$ cat config.mk
export PLATFORM = asap7
export DESIGN_NAME = rgstr_file
export DESIGN_NICKNAME = d
export VERILOG_FILES = /design/src/rtl/bitty_pkg.sv /design/src/rtl/rgstr_file_rport.sv /design/src/rtl/rgstr_file.sv
export SDC_FILE = /design/constraint.sdc
export NUM_CORES = 1
export LEC_CHECK = 0
export BUFFER_PORTS_ARGS = -buffer_cell BUFx2_ASAP7_75t_R
export CORE_MARGIN = 1
export CORE_UTILIZATION = 40
export CORNER = WC
export CTS_BUF_LIST = BUFx8_ASAP7_75t_R
export DETAILED_ROUTE_END_ITERATION = 8
export PLACE_DENSITY_LB_ADDON = 0.05
export SLEW_MARGIN = 20
export SYNTH_ARGS = -nofsm -noshare
export SYNTH_HDL_FRONTEND = slang
export SYNTH_SLANG_ARGS = --single-unit
$ cat constraint.sdc
# times in ps, capacitances in fF
create_clock -name clk -period 1970 [get_ports clk]
set_input_delay 197 -clock clk [delete_from_list [all_inputs] [get_ports clk]]
set_output_delay 197 -clock clk [all_outputs]
set_load 2 [all_outputs]
$ cat src/rtl/bitty_pkg.sv
// Shared constants and helpers for the bitty register file.
//   WIDTH_DEF / NREGS_DEF : default word width and register count
//   NIB                   : nibbles per default-width word
//   nib_merge()           : nibble-masked merge of a new word over an old one
package bitty_pkg;

  localparam int WIDTH_DEF = 16;
  localparam int NREGS_DEF = 8;
  localparam int NIB       = WIDTH_DEF / 4;

  // nib_merge works on a fixed wide word so any WIDTH up to MERGE_W can use it
  // by zero-extending its operands and truncating the result.
  localparam int MERGE_W   = 64;

  function automatic logic [MERGE_W-1:0] nib_merge(
    input logic [MERGE_W-1:0]   old_w,
    input logic [MERGE_W-1:0]   new_w,
    input logic [MERGE_W/4-1:0] mask
  );
    logic [MERGE_W-1:0] res;
    res = old_w;
    for (int k = 0; k < MERGE_W / 4; k++) begin
      if (mask[k]) res[4*k +: 4] = new_w[4*k +: 4];
    end
    return res;
  endfunction

endpackage

$ cat src/rtl/rgstr_file_rport.sv
// One registered read port of rgstr_file.
//   raddr_i            read address, sampled every rising edge
//   regs_i / busy_i    current storage contents and busy vector
//   wr_ok_i, waddr_i,  qualified write this cycle and its merged data
//   wr_data_i
//   lk_ok_i, lk_addr_i qualified lock this cycle
//   rdata_o / busy_o   registered read result (post-update view of raddr_i)
module rgstr_file_rport
  import bitty_pkg::*;
#(
  parameter int WIDTH   = WIDTH_DEF,
  parameter int NREGS   = NREGS_DEF,
  parameter int AW      = $clog2(NREGS),
  parameter bit ZERO_R0 = 1'b0
) (
  input  logic             clk,
  input  logic             reset,
  input  logic [AW-1:0]    raddr_i,
  input  logic [WIDTH-1:0] regs_i [NREGS],
  input  logic [NREGS-1:0] busy_i,
  input  logic             wr_ok_i,
  input  logic [AW-1:0]    waddr_i,
  input  logic [WIDTH-1:0] wr_data_i,
  input  logic             lk_ok_i,
  input  logic [AW-1:0]    lk_addr_i,
  output logic [WIDTH-1:0] rdata_o,
  output logic             busy_o
);

  logic [WIDTH-1:0] rdata_d, rdata_q;
  logic             busy_d, busy_q;

  // The output register is loaded with the value the addressed register will
  // hold after this edge, so a same-cycle write/lock is visible immediately.
  always_comb begin
    rdata_d = '0;
    busy_d  = 1'b0;
    if ((32'(raddr_i) < NREGS) && !(ZERO_R0 && (raddr_i == '0))) begin
      rdata_d = regs_i[raddr_i];
      busy_d  = busy_i[raddr_i];
      if (wr_ok_i && (waddr_i == raddr_i)) begin
        rdata_d = wr_data_i;
        busy_d  = 1'b0;
      end
      if (lk_ok_i && (lk_addr_i == raddr_i)) busy_d = 1'b1;
    end
  end

  always_ff @(posedge clk or posedge reset) begin
    if (reset) begin
      rdata_q <= '0;
      busy_q  <= 1'b0;
    end else begin
      rdata_q <= rdata_d;
      busy_q  <= busy_d;
    end
  end

  assign rdata_o = rdata_q;
  assign busy_o  = busy_q;

endmodule

$ cat src/rtl/rgstr_file.sv
// Register file: NREGS x WIDTH storage, one nibble-masked write port, two
// registered read ports with write-to-read bypass, per-register busy bits.
//   clk, reset               clock, async active-high reset
//   we_i/waddr_i/wdata_i/    masked write
//   wmask_i
//   lock_i/lock_addr_i       set busy on a register
//   raddr_a_i / raddr_b_i    read addresses
//   rdata_a_o/b_o,           registered read data and busy bits
//   busy_a_o/b_o
module rgstr_file
  import bitty_pkg::*;
#(
  parameter int WIDTH   = WIDTH_DEF,
  parameter int NREGS   = NREGS_DEF,
  parameter int AW      = $clog2(NREGS),
  parameter bit ZERO_R0 = 1'b0
) (
  input  logic               clk,
  input  logic               reset,
  input  logic               we_i,
  input  logic [AW-1:0]      waddr_i,
  input  logic [WIDTH-1:0]   wdata_i,
  input  logic [WIDTH/4-1:0] wmask_i,
  input  logic               lock_i,
  input  logic [AW-1:0]      lock_addr_i,
  input  logic [AW-1:0]      raddr_a_i,
  input  logic [AW-1:0]      raddr_b_i,
  output logic [WIDTH-1:0]   rdata_a_o,
  output logic [WIDTH-1:0]   rdata_b_o,
  output logic               busy_a_o,
  output logic               busy_b_o
);

  logic [WIDTH-1:0] regs_q [NREGS];
  logic [WIDTH-1:0] regs_d [NREGS];
  logic [NREGS-1:0] busy_q, busy_d;
  logic             wr_ok, lk_ok;
  logic [WIDTH-1:0] wr_old, wr_merged;

  // Writes/locks beyond NREGS, or to r0 when it is hardwired, are dropped here
  // so storage and both read ports see only qualified updates.
  always_comb begin
    wr_ok     = we_i && (32'(waddr_i) < NREGS) && !(ZERO_R0 && (waddr_i == '0));
    lk_ok     = lock_i && (32'(lock_addr_i) < NREGS) && !(ZERO_R0 && (lock_addr_i == '0));
    wr_old    = (32'(waddr_i) < NREGS) ? regs_q[waddr_i] : '0;
    wr_merged = WIDTH'(nib_merge(MERGE_W'(wr_old), MERGE_W'(wdata_i), (MERGE_W/4)'(wmask_i)));
  end

  // Lock is applied after the write so a same-cycle lock leaves busy set.
  always_comb begin
    regs_d = regs_q;
    busy_d = busy_q;
    if (wr_ok) begin
      regs_d[waddr_i] = wr_merged;
      busy_d[waddr_i] = 1'b0;
    end
    if (lk_ok) busy_d[lock_addr_i] = 1'b1;
  end

  always_ff @(posedge clk or posedge reset) begin
    if (reset) begin
      regs_q <= '{default: '0};
      busy_q <= '0;
    end else begin
      regs_q <= regs_d;
      busy_q <= busy_d;
    end
  end

  rgstr_file_rport #(
    .WIDTH(WIDTH), .NREGS(NREGS), .AW(AW), .ZERO_R0(ZERO_R0)
  ) u_rport_a (
    .clk(clk), .reset(reset), .raddr_i(raddr_a_i),
    .regs_i(regs_q), .busy_i(busy_q),
    .wr_ok_i(wr_ok), .waddr_i(waddr_i), .wr_data_i(wr_merged),
    .lk_ok_i(lk_ok), .lk_addr_i(lock_addr_i),
    .rdata_o(rdata_a_o), .busy_o(busy_a_o)
  );

  rgstr_file_rport #(
    .WIDTH(WIDTH), .NREGS(NREGS), .AW(AW), .ZERO_R0(ZERO_R0)
  ) u_rport_b (
    .clk(clk), .reset(reset), .raddr_i(raddr_b_i),
    .regs_i(regs_q), .busy_i(busy_q),
    .wr_ok_i(wr_ok), .waddr_i(waddr_i), .wr_data_i(wr_merged),
    .lk_ok_i(lk_ok), .lk_addr_i(lock_addr_i),
    .rdata_o(rdata_b_o), .busy_o(busy_b_o)
  );

endmodule

Word level (Yosys, flattened, before mapping)
Index checks and enable logic that the tools add are counted.
- bits of input ports: 36
- register bits after elaboration: 170
- output and inout bits: 34
- word-level logic and storage cells: 72
- order comparisons: 10
- muxes and demuxes: 32
- bitwise gates (word level): 6
- equality and inequality tests: 4
- reduce and logical (&&, ||, !) cells: 7
- operators with widths (kind ; number):
    binary-select mux 16 bit (select 3 bit) ; 3
    two-way mux 16 bit ; 9
    bitwise mux 128 bit ; 1
    demux 16 bit (select 3 bit) ; 1
    < comparator 3 x 4 -> 1 bit, second input constant ; 4
    two-way mux 4 bit ; 4
    two-way mux 8 bit ; 2
    == test 3 bit ; 4
    greater-or-equal comparator 4 bit, second input constant ; 3
    NOT 3 -> 4 bit ; 3
    AND 8 bit ; 1
    two-way mux 1 bit ; 8
    NOT 8 bit ; 1
    OR 8 bit ; 1
    logical AND 1 bit ; 7
    binary-select mux 1 bit (select 3 bit) ; 2
    demux 1 bit (select 3 bit) ; 2
    greater-or-equal comparator 3 x 1 -> 1 bit, second input constant ; 2
    < comparator 4 x 1 -> 1 bit, second input constant ; 1

Depth between registers and ports, before layout
Gate-level depths: netlist (run 1).
- depth after elaboration: 9
- depth in mapped cells: 7
- mapped depth without buffers: 5

Hierarchy
A second synthesis (run 1) with hierarchy kept.
- cells, all modules: 1408
- area, all modules: 181.915 µm²
- modules (own cells, without submodules) (module ; instances ; area an instance (µm²) ; cells each):
    rgstr_file ; 1 ; 113.855 ; 846
    rgstr_file_rport at u_rport_a ; 1 ; 34.409 ; 281
    rgstr_file_rport at u_rport_b ; 1 ; 33.651 ; 281

Worst setup path after synthesis (run 1)
OpenSTA, ideal clock, no wires.
- path kind: input-to-reg
- from: input waddr_i[2]
- to: register regs_q[116] (netlist name)
- arrival: 452.2 ps
- stages: 6
- library setup time: 34.1 ps
- slack: 1483.7 ps
- path buffers: 2
- cells stage by stage: BUFx6f NOR2x1 BUFx2 AO32x1 OA31x2 AO21x2
- cells in the longest elaborated chain, start to end: 6
- elaborated cells on any way between the ends: 11
- RTL lines (element ; line ; RTL):
    start, declared ; rgstr_file.sv:21 ; input logic [AW-1:0] waddr_i,
    NOT 3 -> 4 bit (implied by the code) (*) ; rgstr_file.sv:45, rgstr_file.sv:54 ;
    greater-or-equal comparator 4 bit (implied by the code) (tied with other cells) ; rgstr_file.sv:54 ; regs_d[waddr_i] = wr_merged;
    logical AND 1 bit (implied by the code) or two-way mux 16 bit (tied branches) ; rgstr_file.sv:54, rgstr_file.sv:45 ;
    two-way mux 16 bit (on tied branches) ; rgstr_file.sv:54, rgstr_file.sv:45 ;
    demux 16 bit (select 3 bit) or two-way mux 4 bit (tied branches) ; rgstr_file.sv:54, bitty_pkg.sv:23 ;
    bitwise mux 128 bit (*) ; rgstr_file.sv:54 ;
    end signal, assigned ; rgstr_file.sv:65 ; regs_q <= regs_d;
    end, declared ; rgstr_file.sv:34 ; logic [WIDTH-1:0] regs_q [NREGS];
Mark *: on every way between the ends. The rest lies on a longest branch, timed or not. The select of a mux whose other input is x is not followed.
A chain may end at the register's enable or synchronous reset.

Worst setup path after layout (run 1)
- from: input waddr_i[0]
- to: register regs_q[39] (netlist name)
The elaborated chain is that of the path after synthesis.

==> impl_metrics.env, run 1 <==
export IMPL_dp_slack_ps=1168
export IMPL_fin_crit_ps=686
export IMPL_grt_start_max_net_pins=90
export IMPL_endpoint_kind="register"
export IMPL_ys_seq_area_share_pct=38.3
export IMPL_synth_area_per_cell_um2=0.127
export IMPL_globalRouteTotalUtil_pct=11.1
export IMPL_finalSetupViolations=0
export IMPL_leakage_nw=1500
export IMPL_fin_ws_ps=1284
export IMPL_yosys_area_top_type="DFFASRHQNx1"
export IMPL_synth_comb_area_leader="simple AND/OR/NAND/NOR gates"
export IMPL_fin_crit_sh_pct=34.8
export IMPL_ys_ff_latch=170
export IMPL_floorplan_initialDensity_pct=40.6
export IMPL_fp_dieH_um=22.5
export IMPL_synth_fa_ha_area_share_pct=0
export IMPL_ant_nets=0
export IMPL_synth_xor_area_share_pct=1.14
export IMPL_drv_slew=0
export IMPL_htree_levels=4
export IMPL_nets=1526
export IMPL_cts_setup_buffers=0
export IMPL_ir_worst_vdd_uv=533
export IMPL_synth_async_sr_flop_share_pct=100
export IMPL_cp_arrival_ps=771
export IMPL_overflow=0
export IMPL_drt_first_pass_iters=4
export IMPL_wl_mm=4.68
export IMPL_layout_commonest_cell="NAND2x1"
export IMPL_mostFrequentLayoutCells="NAND2x1, AO21x1, DFFASRHQNx1, TIEHIx1, NOR2x1"
export IMPL_synth_simple_area_share_pct=26.3
export IMPL_synth_compound_area_share_pct=24.5
export IMPL_drc_errors=0
export IMPL_slew_headroom_pct=21.9
export IMPL_viasPerCell=7.80
export IMPL_hp_class="reg -> reg"
export IMPL_drt_first_iter_violations=304
export IMPL_grt_pass1_vias=10828
export IMPL_yosysUniqueCellTypes=30
export IMPL_diodes=0
export IMPL_clockBufferDepth=2
export IMPL_cap_violations=0
export IMPL_clock_sinks=170
export IMPL_syn2layout_area_growth_pct=8.30
export IMPL_final_hold_viol_count=0
export IMPL_synthFlopType="DFFASRHQNx1"
export IMPL_worst_ep_required_time_ps=2055
export IMPL_drive_above_1_share_pct=21.0
export IMPL_rows=75
export IMPL_synth_area_um2=168
export IMPL_cts_tree="built"
export IMPL_core_area_um2=414
export IMPL_path_class="in -> reg"
export IMPL_fin_setup_tns_ps=0
export IMPL_tightestPinTransition_ps=250
export IMPL_status="finished clean"
export IMPL_cts_root_buf="BUFx8"
export IMPL_critPathMaxFanout=63
export IMPL_ios=70
export IMPL_clkSlewWorstSetupHoldPaths_ps=25
export IMPL_skew_ps=7.10
export IMPL_cts_buffers=17
export IMPL_synth_top_area_share_pct=38.3
export IMPL_rsz0062_at_grt="no"
export IMPL_place_inst=1615
export IMPL_die_area_um2=507
export IMPL_critPathLaunchType="input pin"
export IMPL_die_w_um=22.5
export IMPL_vias=12895
export IMPL_grt_pass1_wl_mm=6.70
export IMPL_yosysWarnings=1
export IMPL_instances_no_fill=1653
export IMPL_max_clock_freq_ghz=1.46
export IMPL_post_drt_wl_per_cell_um=2.83
export IMPL_clock_latency_ps=99
export IMPL_cts_resized=0
export IMPL_gp_congestion=0.563
export IMPL_portBuffers=69
export IMPL_power_density_nw_per_um2=1490
export IMPL_synthCells=1323
export IMPL_hpwl_mm=2.88
export IMPL_synth_area_leaders="DFFASRHQNx1, NAND2x1, AO21x1"
export IMPL_cts_hold_buf=0
## layout make-up
type | instances | area (um2)
clock buffer | 20 | 3.50
clock inverter | 12 | 0.904
fill | 2241 | 232
inverter | 138 | 6.17
multi-input combinational | 899 | 87.4
sequential | 170 | 64.4
tap | 150 | 4.37
tie | 170 | 7.44
timing repair buffer | 94 | 8.16
## critical path: stages
cell	delay [ps]
BUFx5	58
BUFx5	133
AND3x1	154
BUFx2	130
NOR2x1	39
AO21x1	39
## final timing paths
| check | to | cells past startpoint | from | slack [ps] |
|---|---|---|---|---|
| max in group asynchronous | regs_q[75]$_DFFE_PP0P_ | 5 | reset | 1602 |
| min reg2reg | busy_q[1]$_DFF_PP0_ | 1 | busy_q[1]$_DFF_PP0_ | 86 |
| min | busy_q[1]$_DFF_PP0_ | 1 | busy_q[1]$_DFF_PP0_ | 86 |
| max reg2reg | u_rport_a.rdata_o[1]$_DFF_PP0_ | 5 | regs_q[33]$_DFFE_PP0P_ | 1599 |
| max | regs_q[39]$_DFFE_PP0P_ | 6 | waddr_i[0] | 1284 |
| min in group asynchronous | u_rport_b.rdata_o[15]$_DFF_PP0_ | 2 | reset | 136 |
## layer usage
metal | vias up | track usage (%) | routed length [um]
M1 | 4624 | - | -
M2 | 7462 | 26.5 | 1920
M3 | 732 | 22.7 | 2330
M4 | 77 | 2.12 | 339
M5 | 0 | 2.75 | 91
M6 | 0 | 0 | 0
M7 | - | 0 | 0
## flip-flops by register name, summed over array words and instances (netlist names)
| register | flops |
|---|---|
| regs_q | 128 |
| u_rport_a.busy_o | 1 |
| u_rport_b.rdata_o | 16 |
| busy_q | 8 |
| u_rport_b.busy_o | 1 |
| u_rport_a.rdata_o | 16 |
## cell usage after synthesis, types with 5 or more instances
| library cell | count |
|---|---|
| OR3x1 | 68 |
| XNOR2x2 | 8 |
| OA211x2 | 136 |
| NOR2x1 | 162 |
| BUFx6f | 13 |
| INVx1 | 135 |
| AND2x2 | 5 |
| BUFx2 | 77 |
| DFFASRHQNx1 | 170 |
| AO21x1 | 183 |
| AND3x1 | 37 |
| NAND2x1 | 219 |
| BUFx4f | 6 |
| AO21x2 | 9 |
| OA31x2 | 16 |
| BUFx3 | 16 |
| AO32x1 | 39 |
## power by group
part | switching, mW | internal (mW) | total, mW
Combinational | 0.0441 | 0.0504 | 0.0955
Sequential | 0.0222 | 0.0948 | 0.117
Clock | 0.0303 | 0.0288 | 0.0592
## metrics by stage
stage	hold WS (ps)	cell area (um2)	total power [mW]	util [%]
2_1_floorplan	79.0	176	0.199	-
3_3_place_gp	83.3	177	0.213	42.6
3_5_place_dp	85.1	177	0.213	42.6
4_1_cts	85.1	181	0.273	43.7
5_1_grt	86.7	182	0.282	44.0
6_report	86.0	182	0.272	44.0
## logic make-up (layout without fill, tap and decap cells)
logic type	Yosys count	in the layout
AO/OA/AOI/OAI	386	386
XOR/XNOR	12	12
buffers and inverters	253	264
flip-flops	170	170
other	1	170
AND/OR/NAND/NOR	501	501
Power figures use the tool's default switching activity.
==> run 2, diff against run 1 <==
clock period = 670 ps   (was 1970 ps; I/O delays follow)
==> run 2 against run 1 <==
Against the previous run: utilization down 0.14 points; die area unchanged; sequential power rose to 2.9 times the previous value; hold slack worse by 73 ps; register-to-register slack worse by 1300 ps; critical path type unchanged.
==> impl_metrics.env, run 2 (same netlist as run 1, synthesis figures left out) <==
export IMPL_timing_hold_ws_ps=13.3
export IMPL_wl_m2_mm=1.99
export IMPL_grt_pass1_vias=11030
export IMPL_power_mw=0.785
export IMPL_rows=75
export IMPL_crit_buf_inv=2
export IMPL_r2r_start="regs_q[35]$_DFFE_PP0P_"
export IMPL_grt_pass1_wl_mm=6.92
export IMPL_core_area_um2=414
export IMPL_wl_m4_um=384
export IMPL_fp_dieH_um=22.5
export IMPL_clockBufferDepth=2
export IMPL_floorplan_initialDensity_pct=40.6
export IMPL_status="finished clean"
export IMPL_viasPerCell=7.87
export IMPL_slowest_stage="BUFx3"
export IMPL_final_fill_count=2261
export IMPL_cts_setup_buffers=0
export IMPL_cts_hold_buf=0
export IMPL_cpPeakStageDelay_ps=126
export IMPL_grt_use_m4_pct=3.45
export IMPL_grt_start_max_net_pins=65
export IMPL_slew_headroom_pct=26.5
export IMPL_layout_commonest_cell="NAND2x1"
export IMPL_grt_busiest_layer="M2"
export IMPL_drc_errors=0
export IMPL_die_area_um2=507
export IMPL_globalRouteTotalUtil_pct=11.5
export IMPL_drv_slew=0
export IMPL_die_w_um=22.5
export IMPL_clkSlewWorstSetupHoldPaths_ps=24
export IMPL_cap_violations=0
export IMPL_leakage_nw=1490
export IMPL_hp_start="lock_addr_i[1]"
export IMPL_finalSetupViolations=0
export IMPL_ant_nets=0
export IMPL_fin_crit_sh_pct=65.3
export IMPL_hp_class="in -> reg"
export IMPL_skew_ps=8.91
export IMPL_use_m2_pct=27.8
export IMPL_power_density_nw_per_um2=4320
export IMPL_largest_reg_flops=128
export IMPL_cts_root_buf="BUFx8"
export IMPL_clock_latency_ps=102
export IMPL_dp_slack_ps=151
export IMPL_path_cells="BUFx5 > BUFx3 > NAND2x1 > OA211x2 > OR3x1 > AND3x1 > AO21x1"
export IMPL_syn2layout_area_growth_pct=7.95
export IMPL_ios=70
export IMPL_ff2ff_setup_slack_ps=306
export IMPL_cts_buffers=17
export IMPL_tightestPinTransition_ps=235
export IMPL_post_drt_wl_per_cell_um=2.90
export IMPL_cts_resized=0
export IMPL_wl_mm=4.81
export IMPL_rsz0062_at_grt="no"
export IMPL_wl_m3_mm=2.36
export IMPL_gp_congestion=0.557
export IMPL_drive_above_1_share_pct=21.0
export IMPL_worst_ep_required_time_ps=754
export IMPL_fin_ws_ps=232
export IMPL_grtUsagem3_pct=22.8
export IMPL_final_hold_viol_count=0
export IMPL_max_clock_freq_ghz=2.29
export IMPL_mostFrequentLayoutCells="NAND2x1, AO21x1, DFFASRHQNx1, TIEHIx1, NOR2x1"
export IMPL_path_class="in -> reg"
export IMPL_endpoint_kind="register"
export IMPL_ir_worst_vdd_uv=1490
export IMPL_cp_arrival_ps=522
export IMPL_drt_first_iter_violations=421
export IMPL_critPathLaunchType="input pin"
export IMPL_crit_start="raddr_b_i[1]"
export IMPL_cp_top_family="buffers and inverters"
export IMPL_vias=13034
export IMPL_overflow=0
export IMPL_critPathMaxFanout=51
export IMPL_portBuffers=69
export IMPL_diodes=0
export IMPL_fin_crit_ps=438
export IMPL_clock_sinks=170
export IMPL_cts_tree="built"
export IMPL_fin_setup_tns_ps=0
export IMPL_htree_levels=4
export IMPL_drt_first_pass_iters=4
export IMPL_hpwl_mm=2.99
export IMPL_nets=1534
export IMPL_regMostFlops="regs_q"
## run 2: cell types whose count changed in the layout (fill, tap and decap cells not counted), sizes merged
cell,change
BUF,+8
INV,-4
## run 2: worst register-to-register path, delay by kind of cell (launching register included)
kind	cells	stage delay, ps
flops	1	103
compound gates	4	188
buf+inv	1	34
## run 2: cell type report
type | instances | area (um2) | area share (%)
well taps | 150 | 4.37 | 2.41
clock inverters | 8 | 0.408 | 0.225
flip-flops and latches | 170 | 64.4 | 35.4
clock buffers | 20 | 3.50 | 1.92
inverters | 138 | 6.20 | 3.41
repair buffers | 102 | 8.05 | 4.43
multi-input cells | 899 | 87.4 | 48.1
tie cells | 170 | 7.44 | 4.09
## run 2: through the flow
| step | area [um2] | utilization [%] | std cells |
|---|---|---|---|
| 6_report | 182 | 43.9 | 1657 |
| 3_3_place_gp | 178 | 42.9 | 1628 |
| 3_5_place_dp | 178 | 42.9 | 1628 |
| 5_1_grt | 182 | 43.9 | 1657 |
| 2_1_floorplan | 176 | - | 1492 |
| 4_1_cts | 182 | 43.9 | 1656 |
## run 2: per-layer routing
metal  vias up  share of wire, %
M7           -                 0
M6           0                 0
M4          70               8.0
M2        7587                41
M5           0               1.4
M3         741                49
M1        4636                 -
## run 2: power by group
group / internal [mW] / leakage [nW] / switching [mW]
Clock: 0.0808 / 70.3 / 0.0814
Combinational: 0.147 / 1010 / 0.131
Sequential: 0.279 / 412 / 0.0646
Total: 0.507 / 1490 / 0.277
## run 2: path summary, 6_finish.rpt
kind | to | cells after the start
worst max-delay path | u_rport_b.rdata_o[1]$_DFF_PP0_ | 7
worst min-delay path | busy_q[1]$_DFF_PP0_ | 3
worst max register to register | u_rport_b.rdata_o[3]$_DFF_PP0_ | 5
worst min register to register | busy_q[1]$_DFF_PP0_ | 1
max in group asynchronous | regs_q[53]$_DFFE_PP0P_ | 4
min in group asynchronous | u_rport_b.rdata_o[1]$_DFF_PP0_ | 3
==> run 3, diff against run 2 <==
ABC_AREA = 1   (was not set)
clock period = 450 ps   (was 670 ps; I/O delays follow)
==> run 3 against run 2 <==
Against the previous run: cell count grew 9.2%; sequential cell count is the same; hold slack lost 2.2 ps; setup slack lost 140 ps; routed wire length grew 14%; clock skew shrank 1.7 ps; critical path type is now reg -> reg; largest cell class unchanged; highest routed layer is now M7.
==> impl_metrics.env, run 3 <==
export IMPL_status="finished clean"
export IMPL_mostFrequentLayoutCells="AOI21x1, OAI21x1, DFFASRHQNx1, TIEHIx1, NAND2x1"
export IMPL_clock_latency_ps=101
export IMPL_cap_violations=0
export IMPL_cp_arrival_ps=423
export IMPL_fin_setup_tns_ps=0
export IMPL_critPathMaxFanout=10
export IMPL_wl_mm=5.47
export IMPL_fin_crit_sh_pct=79.8
export IMPL_fin_ws_ps=91.0
export IMPL_viasPerCell=7.65
export IMPL_endpoint_kind="register"
export IMPL_yosys_area_top_type="DFFASRHQNx1"
export IMPL_cts_root_buf="BUFx8"
export IMPL_regArea_um2=64.4
export IMPL_hp_class="in -> reg"
export IMPL_regMostFlops="regs_q"
export IMPL_synthFlopType="DFFASRHQNx1"
export IMPL_synth_async_sr_flop_share_pct=100
export IMPL_cts_buffers=17
export IMPL_critPathLaunchType="register"
export IMPL_skew_ps=7.22
export IMPL_path_class="reg -> reg"
export IMPL_tightestPinTransition_ps=235
export IMPL_overflow=0
export IMPL_yosysWarnings=1
export IMPL_synth_area_leaders="DFFASRHQNx1, AOI21x1, OAI21x1"
export IMPL_drv_slew=0
export IMPL_ant_nets=0
export IMPL_finalSetupViolations=0
export IMPL_clock_sinks=170
export IMPL_place_inst=1775
export IMPL_leakage_nw=1760
export IMPL_netlist_top_cells_count="AOI21x1, OAI21x1, DFFASRHQNx1"
export IMPL_grt_pass1_vias=12078
export IMPL_die_w_um=23.7
export IMPL_syn2layout_area_growth_pct=10.3
export IMPL_htree_levels=4
export IMPL_drc_errors=0
export IMPL_slew_headroom_pct=26.5
export IMPL_power_density_nw_per_um2=5870
export IMPL_gp_congestion=0.578
export IMPL_slowest_stage="DFFASRHQNx1"
export IMPL_synthCells=1412
export IMPL_synth_most_common_cell="AOI21x1"
export IMPL_cts_resized=0
export IMPL_final_fill_count=2489
export IMPL_layout_commonest_cell="AOI21x1"
export IMPL_max_clock_freq_ghz=2.79
export IMPL_worst_ep_required_time_ps=514
export IMPL_nets=1673
export IMPL_post_drt_wl_per_cell_um=3.02
export IMPL_drt_first_iter_violations=177
export IMPL_synth_area_um2=189
export IMPL_synth_area_per_cell_um2=0.134
export IMPL_vias=13836
export IMPL_drt_first_pass_iters=6
export IMPL_die_area_um2=563
export IMPL_drive_above_1_share_pct=19.2
export IMPL_rows=80
export IMPL_grt_start_max_net_pins=61
export IMPL_path_cells="NAND2x1 > NAND3x1 > NAND3x1 > OAI21x1 > OAI21x1"
export IMPL_fp_dieH_um=23.7
export IMPL_diodes=0
export IMPL_instances_no_fill=1809
export IMPL_final_hold_viol_count=0
export IMPL_hpwl_mm=3.73
export IMPL_grt_pass1_wl_mm=7.89
export IMPL_largest_reg_flops=128
export IMPL_dp_slack_ps=18.9
export IMPL_globalRouteTotalUtil_pct=12.0
export IMPL_ios=70
export IMPL_rsz0062_at_grt="no"
export IMPL_ir_worst_vdd_uv=2640
export IMPL_ys_ff_latch=170
export IMPL_synth_top_area_share_pct=34.1
export IMPL_fin_crit_ps=359
export IMPL_multi_input_area_um2=107
export IMPL_cpPeakStageDelay_ps=126
export IMPL_clockBufferDepth=2
export IMPL_yosysUniqueCellTypes=34
export IMPL_cts_tree="built"
export IMPL_clkSlewWorstSetupHoldPaths_ps=27
export IMPL_core_area_um2=468
export IMPL_portBuffers=69
export IMPL_ys_seq_area_share_pct=34.1
export IMPL_floorplan_initialDensity_pct=40.3
==> run 3: changes by cell type in the layout (fill, tap and decap cells not counted), sizes merged, moves of 54 or more <==
cell | previous run | this run
NAND2 | 219 | 165
OA211 | 136 | 0
OR3 | 70 | 2
NAND3 | 0 | 63
NOR2 | 163 | 90
AO21 | 192 | 27
AND2 | 8 | 70
OAI21 | 1 | 197
AOI21 | 0 | 291
==> run 3: layer usage <==
metal	share of wire, %	GRT usage, %	wire, um
M7	0.11	0	6
M3	51	25.0	2790
M5	1.6	2.12	89
M4	8.2	3.13	446
M6	0	0	0
M2	39	28.0	2130
==> run 3: path summary, 6_finish.rpt <==
kind	slack, ps	depth (start not counted)	start	to
worst max register to register	91	5	regs_q[12]$_DFFE_PP0P_	u_rport_a.rdata_o[12]$_DFF_PP0_
min in group asynchronous	11	3	reset	regs_q[89]$_DFFE_PP0P_
worst min-delay path	11	3	lock_i	busy_q[0]$_DFF_PP0_
worst max-delay path	91	5	regs_q[12]$_DFFE_PP0P_	u_rport_a.rdata_o[12]$_DFF_PP0_
max in group asynchronous	275	4	reset	regs_q[90]$_DFFE_PP0P_
worst min register to register	106	2	busy_q[6]$_DFF_PP0_	busy_q[6]$_DFF_PP0_
==> run 3: final cells by class <==
class | instances | area share, %
multi-input combinational | 986 | 51.6
sequential | 170 | 31.0
timing repair buffer | 144 | 6.33
tie | 170 | 3.57
inverter | 148 | 3.31
tap | 160 | 2.24
clock buffer | 19 | 1.60
clock inverter | 12 | 0.350
==> run 3: timing repair <==
item / 4_1_cts / 5_1_grt
hold buffers: 3 / 0
setup buffers: 0 / 0
endpoints found under the hold margin: 61 / 0
==> run 3: logic make-up (layout without fill, tap and decap cells) <==
family | Yosys count | count (layout) | share of synthesized area [%]
AO/OA/AOI/OAI | 564 | 564 | 34.3
AND/OR/NAND/NOR | 417 | 417 | 22.2
buffers and inverters | 255 | 323 | 8.90
flip-flops | 170 | 170 | 34.1
XOR/XNOR | 5 | 5 | 0.425
other | 1 | 170 | 0.0232
==> run 3: per-stage QoR <==
stage | utilization [%] | cell area, um2 | total power [mW] | hold WS, ps
floorplan | - | 196 | 0.899 | 56.6
CTS | 44.5 | 208 | 1.23 | 4.01
finish | 44.5 | 208 | 1.22 | 11.1
global route | 44.5 | 208 | 1.27 | 2.85
global placement | 43.6 | 204 | 0.980 | 95.5
detailed placement | 43.6 | 204 | 0.980 | 95.4
==> run 3: where the power goes <==
part	total, mW	switching [mW]	internal [mW]
registers	0.506	0.0793	0.426
clock network	0.249	0.131	0.118
logic	0.467	0.280	0.186
==> run 3: worst max-delay path, delay by kind of cell, from the launching register on <==
kind	cells	cell delay [ps]
compound gates	2	97
simple gates	3	97
flops	1	126
